## src/rtl/lu_sweep_ctrl_if.sv

```systemverilog
// Signal bundle between the sweep controller, its requester and the logic unit.
// The master side is the controller; the slave side is the requester / logic unit.
interface lu_sweep_ctrl_if;
  logic        start;
  logic        r_in;
  logic        x;
  logic        y;
  logic [0:2]  key;
  logic        busy;
  logic        done;
  logic [31:0] truth_table;
  logic        mismatch;
  logic [5:0]  err_cnt;

  modport master (
    input  start, r_in,
    output x, y, key, busy, done, truth_table, mismatch, err_cnt
  );

  modport slave (
    output start, r_in,
    input  x, y, key, busy, done, truth_table, mismatch, err_cnt
  );
endinterface

```

## src/rtl/lu_sweep_ctrl.sv

```systemverilog
// Sweeps every {key,x,y} vector of the selectable logic unit and packs the sampled results
// into a 32-bit truth table. Define LU_CHECK_EN to build the golden-model compare logic.
module lu_sweep_ctrl #(
  parameter int unsigned SETTLE = 1,
  parameter int unsigned KEY_LO = 0,
  parameter int unsigned KEY_HI = 7
) (
  input  logic            clk,
  input  logic            rst,
  lu_sweep_ctrl_if.master bus
);

  typedef enum logic [1:0] {
    ST_IDLE,
    ST_SETTLE,
    ST_SAMPLE,
    ST_DONE
  } state_t;

  localparam logic [4:0] V_FIRST  = 5'(KEY_LO * 4);
  localparam logic [4:0] V_LAST   = 5'(KEY_HI * 4 + 3);
  localparam logic [3:0] CNT_INIT = 4'(SETTLE - 1);

  state_t      state;
  state_t      state_nxt;
  logic [4:0]  v;
  logic [3:0]  cnt;
  logic [31:0] tbl;
  logic        load_first;
  logic        sample_en;
  logic        last_vec;

  assign last_vec = (v == V_LAST);

  always_ff @(posedge clk) begin
    if (rst) state <= ST_IDLE;
    else     state <= state_nxt;
  end

  always_comb begin
    state_nxt  = state;
    load_first = 1'b0;
    sample_en  = 1'b0;
    case (state)
      ST_IDLE: begin
        if (bus.start) begin
          load_first = 1'b1;
          state_nxt  = ST_SETTLE;
        end
      end
      ST_SETTLE: begin
        if (cnt == 4'd0) state_nxt = ST_SAMPLE;
      end
      ST_SAMPLE: begin
        sample_en = 1'b1;
        state_nxt = last_vec ? ST_DONE : ST_SETTLE;
      end
      ST_DONE: state_nxt = ST_IDLE;
      default: state_nxt = ST_IDLE;
    endcase
  end

  // Operands only move on the start-accept edge or the edge leaving SAMPLE, so they never glitch.
  always_ff @(posedge clk) begin
    if (rst) begin
      v   <= '0;
      cnt <= '0;
      tbl <= '0;
    end else if (load_first) begin
      v   <= V_FIRST;
      cnt <= CNT_INIT;
      tbl <= '0;
    end else if (state == ST_SETTLE && cnt != 4'd0) begin
      cnt <= cnt - 4'd1;
    end else if (sample_en) begin
      tbl[v] <= bus.r_in;
      if (!last_vec) begin
        v   <= v + 5'd1;
        cnt <= CNT_INIT;
      end
    end
  end

  assign bus.key         = v[4:2];
  assign bus.x           = v[1];
  assign bus.y           = v[0];
  assign bus.busy        = (state == ST_SETTLE) || (state == ST_SAMPLE);
  assign bus.done        = (state == ST_DONE);
  assign bus.truth_table = tbl;

`ifdef LU_CHECK_EN
  // Expected nibbles per key, indexed by {key,x,y} exactly like the truth table.
  localparam logic [31:0] GOLDEN = 32'h961E7853;

  logic       mismatch_q;
  logic [5:0] err_q;

  always_ff @(posedge clk) begin
    if (rst) begin
      mismatch_q <= 1'b0;
      err_q      <= '0;
    end else if (load_first) begin
      mismatch_q <= 1'b0;
      err_q      <= '0;
    end else if (sample_en && (bus.r_in != GOLDEN[v])) begin
      mismatch_q <= 1'b1;
      if (err_q != 6'd63) err_q <= err_q + 6'd1;
    end
  end

  assign bus.mismatch = mismatch_q;
  assign bus.err_cnt  = err_q;
`else
  assign bus.mismatch = 1'b0;
  assign bus.err_cnt  = '0;
`endif

endmodule

```

## src/flat_wrapper.sv

```systemverilog
// flat-port wrapper written by rule: the top's interface ports become plain ports
module lu_sweep_ctrl_flat 
#(
  parameter int unsigned SETTLE = 1,
  parameter int unsigned KEY_LO = 0,
  parameter int unsigned KEY_HI = 7
)
  (clk, rst, bus_start, bus_r_in, bus_x, bus_y, bus_key, bus_busy, bus_done, bus_truth_table, bus_mismatch, bus_err_cnt);
  lu_sweep_ctrl_if bus_i ();
  input  logic clk;
  input  logic rst;
  input wire logic [$bits(bus_i.start)-1:0] bus_start;
  input wire logic [$bits(bus_i.r_in)-1:0] bus_r_in;
  output wire logic [$bits(bus_i.x)-1:0] bus_x;
  output wire logic [$bits(bus_i.y)-1:0] bus_y;
  output wire logic [$bits(bus_i.key)-1:0] bus_key;
  output wire logic [$bits(bus_i.busy)-1:0] bus_busy;
  output wire logic [$bits(bus_i.done)-1:0] bus_done;
  output wire logic [$bits(bus_i.truth_table)-1:0] bus_truth_table;
  output wire logic [$bits(bus_i.mismatch)-1:0] bus_mismatch;
  output wire logic [$bits(bus_i.err_cnt)-1:0] bus_err_cnt;
  assign bus_i.start = bus_start;
  assign bus_i.r_in = bus_r_in;
  assign bus_x = bus_i.x;
  assign bus_y = bus_i.y;
  assign bus_key = bus_i.key;
  assign bus_busy = bus_i.busy;
  assign bus_done = bus_i.done;
  assign bus_truth_table = bus_i.truth_table;
  assign bus_mismatch = bus_i.mismatch;
  assign bus_err_cnt = bus_i.err_cnt;
  lu_sweep_ctrl #(.SETTLE(SETTLE), .KEY_LO(KEY_LO), .KEY_HI(KEY_HI)) u_core (.clk(clk), .rst(rst), .bus(bus_i));
endmodule
```

## config.mk

```make
export PLATFORM = asap7
export DESIGN_NAME = lu_sweep_ctrl_flat
export DESIGN_NICKNAME = d
export VERILOG_FILES = /design/src/rtl/lu_sweep_ctrl_if.sv /design/src/rtl/lu_sweep_ctrl.sv /design/src/flat_wrapper.sv
export SDC_FILE = /design/constraint.sdc
export NUM_CORES = 1
export LEC_CHECK = 0
export BUFFER_PORTS_ARGS = -buffer_cell BUFx4_ASAP7_75t_R
export CAP_MARGIN = 10
export CORE_UTILIZATION = 62
export CORNER = TC
export CTS_BUF_LIST = BUFx4_ASAP7_75t_R
export CTS_CLUSTER_DIAMETER = 30
export DETAILED_ROUTE_END_ITERATION = 7
export GPL_ROUTABILITY_DRIVEN = 1
export PLACE_DENSITY = 0.89
export REMOVE_ABC_BUFFERS = 1
export SYNTH_ARGS = -nofsm -noshare
export SYNTH_HDL_FRONTEND = slang
export SYNTH_SLANG_ARGS = --single-unit
```

## constraint.sdc

```tcl
# times in ps, capacitances in fF
create_clock -name clk -period 359 [get_ports clk]
set_input_delay 71.8 -clock clk [delete_from_list [all_inputs] [get_ports clk]]
set_output_delay 71.8 -clock clk [all_outputs]
set_load 1 [all_outputs]
```

==> summary.txt <==
Placement
  • Post-DP HPWL: 441 um
  • Port bufs: 42
  • GPL Wtd Cong: 0.502
  • Dpl ws: 84.0 ps

Power and ir drop
  • Power per cell area: 6340 mW/mm2
  • Max VDD drop: 1630 uV
  • Leakage: 38.5 nW

STA
  • Actual slew at the worst max-slew pin: 103 ps
  • Final period util: 86.7%
  • Setup TNS: 0 ps
  • Final Max Tran Viols: 0
  • Worst Slack Setup Final: 47.7 ps
  • Max Fclk: 3210 MHz
  • Min Clock Period, post-route: 311 ps
  • Slew headroom: 67.8%
  • Hold Vio Cnt, Final: 0
  • Final Skew: 3.65 ps
  • Unrepaired setup endpoints after global routing: false
  • Final setup viols: 0

GRT
  • Vias in the first global route: 2,218
  • First-pass GRT wire length: 1010 um
  • Remaining Overflow, GRT: 0
  • Largest net degree at the start of global routing: 33
  • GRT Util Overall: 8.83%

Finish
  • Fin nets: 302
  • Layout area overhead: 13.2%
  • ANT cells: 0
  • Layout cell share with drive strength beyond 1: 30.1%

Setup path
  • Critical path launch point type: flip-flop
  • Worst setup EP type: primary output
  • Worst r2r src: u_core.state[1]
  • Reg-to-Reg End: u_core.bus.truth_table[19]
  • Critical Path Start: u_core.v[3]
  • Critical Setup Path Class: flip-flop to primary output
  • Critical Path Max Stage Delay: 82 ps
  • Worst EP arrival: 240 ps
  • R2R cell count: 4
  • CP Max Fanout: 12
  • CP required: 287 ps
  • Critical Path Slowest Stage Cell: DFFHQNx1
  • Flop-to-flop setup slack: 80 ps
  • Sequence of cells on the critical path: INVx1 > BUFx4

CTS
  • Clock Latency Late Sink: 57 ps
  • Setup Fix Bufs, Post-CTS: 0
  • TritonCTS clock tree: done
  • CTS Hold Bufs: 0
  • H-tree depth: 2
  • CTS sink cnt: 43
  • CTS clk-pin slew, worst paths: 24 ps
  • CTS root buf: BUFx4
  • TritonCTS Buffers: 5
  • # resized after CTS: 0
  • Clock buffer depth: 2

Floorplanning
  • Ports: 50
  • Area of the die: 85.5 um2
  • Standard-cell row count: 26
  • Die width: 9.24 um
  • Chip height: 9.24 um
  • Area of the core: 50.4 um2
  • Starting Density: 64.5%

Logic synthesis
  • Commonest cells post-synth: 43 x DFFHQNx1, 38 x INVx1, 25 x AO21x1, 24 x AND3x1, 19 x BUFx2
  • Yosys cell types: 30
  • Sequential fraction of the synthesis area: 38.5%
  • Top cells by area, synth: DFFHQNx1 39%, AO21x1 6.7%, AND3x1 6.5%, INVx1 5.1%, OA211x2 5.0%
  • Asr flop ratio synth: 0%
  • Share of the synthesized area in the top cell type: 38.5%
  • Cells after synthesis: 272
  • Synthesis-stage register bit count: 43
  • Largest area contributor in the netlist: DFFHQNx1
  • Top-count cell post-synth: DFFHQNx1
  • Cell Area, Synth: 32.5 um2
  • Top_reg_cell synth: DFFHQNx1
  • YS warnings: 1
  • Syn Area/Cell: 0.120 um2

Outcome
  • Status: finished clean

Hold path
  • Hold path start: rst
  • Hold endpoint: u_core.state[1]
  • Hold Path Class: input pin to flip-flop
  • Hold path depth: 2

Flow run
  • Max Cap Viol: 0

Route
  • Initial DRT Pass Iterations: 4
  • Routed WL: 608 um
  • Final ANT Viol Nets: 0
  • Drt drc: 0
  • DR vias/cell: 6.97
  • Starting DRC count in detailed routing: 103
  • Vias: 2,446
  • WL/cell: 1.73 um
[cells by family after synthesis]
kind of cell    count (synthesis)  share of synthesized area [%]
simple gates                   91                           26.7
buf+inv                        76                           15.0
compound gates                 60                           19.1
flops                          43                           38.5
xor+xnor                        1                          0.493
other cells                     1                          0.134
[through the flow]
step	hold WS [ps]	utilization, %	power (mW)	cells	instance area (um2)
3_3_place_gp	60.6	71.7	0.165	343	36.1
4_1_cts	31.0	73.1	0.234	351	36.8
3_5_place_dp	63.0	71.7	0.165	343	36.1
5_1_grt	30.5	73.1	0.239	351	36.8
2_1_floorplan	59.3	-	0.158	246	30.0
6_report	31.7	73.1	0.233	351	36.8
[critical path, delay by kind of cell (launching register included)]
kind,cells,cell delay (ps)
flops,1,82
buf+inv,2,99
[power breakdown]
group          internal [mW]  leakage, nW  switching (mW)
registers              0.142         9.41         0.00122
logic                0.00584         28.3          0.0102
clock network         0.0279        0.776          0.0466
[registers in the layout, indices dropped and copies added, names as in the netlist]
register	count
u_core.bus.truth_table	32
u_core.v	5
u_core.state	2
u_core.cnt	4
[metal layers]
layer	part of all wire [%]	GRT usage, %	vias up	wire length, um
M7	0	0	-	0
M3	50	17.8	186	302
M1	-	-	966	-
M2	34	19.4	1264	209
M5	2.6	1.97	0	16
M6	0	0	0	0
M4	13	3.73	30	78
[layout by cell type, fill, tap and decap left out, types with 3 or more instances in the layout]
cell      instances
BUFx4            47
DFFHQNx1         43
INVx1            38
AO21x1           25
AND3x1           24
OR3x1            18
OA211x2          14
NAND2x1          13
OR5x1            10
OAI21x1           9
AND3x2            7
OA21x2            7
TIELOx1           7
AND4x1            6
INVx2             5
OR4x1             5
INVx3             3
NOR2x1            3
AOI21x1           3
[how the worst max path moves through the flow]
stage          slack [ps]                          to
6_report               48                  bus_key[1]
5_1_grt                41                  bus_key[1]
4_1_cts                50                  bus_key[1]
3_5_place_dp           84  u_core.bus.truth_table[19]
3_3_place_gp           90  u_core.bus.truth_table[19]
2_1_floorplan          72   u_core.bus.truth_table[0]
[cell type report]
| class | instances | area [um2] |
|---|---|---|
| Sequential cell | 43 | 12.5 |
| Tie cell | 7 | 0.306 |
| Tap cell | 52 | 1.52 |
| Multi-Input combinational cell | 152 | 15.1 |
| Inverter | 44 | 2.10 |
| Clock inverter | 3 | 0.190 |
| Clock buffer | 5 | 0.510 |
| Fill cell | 277 | 13.6 |
| Timing Repair Buffer | 45 | 4.61 |
Note: power is estimated with default switching activity, not from simulation.
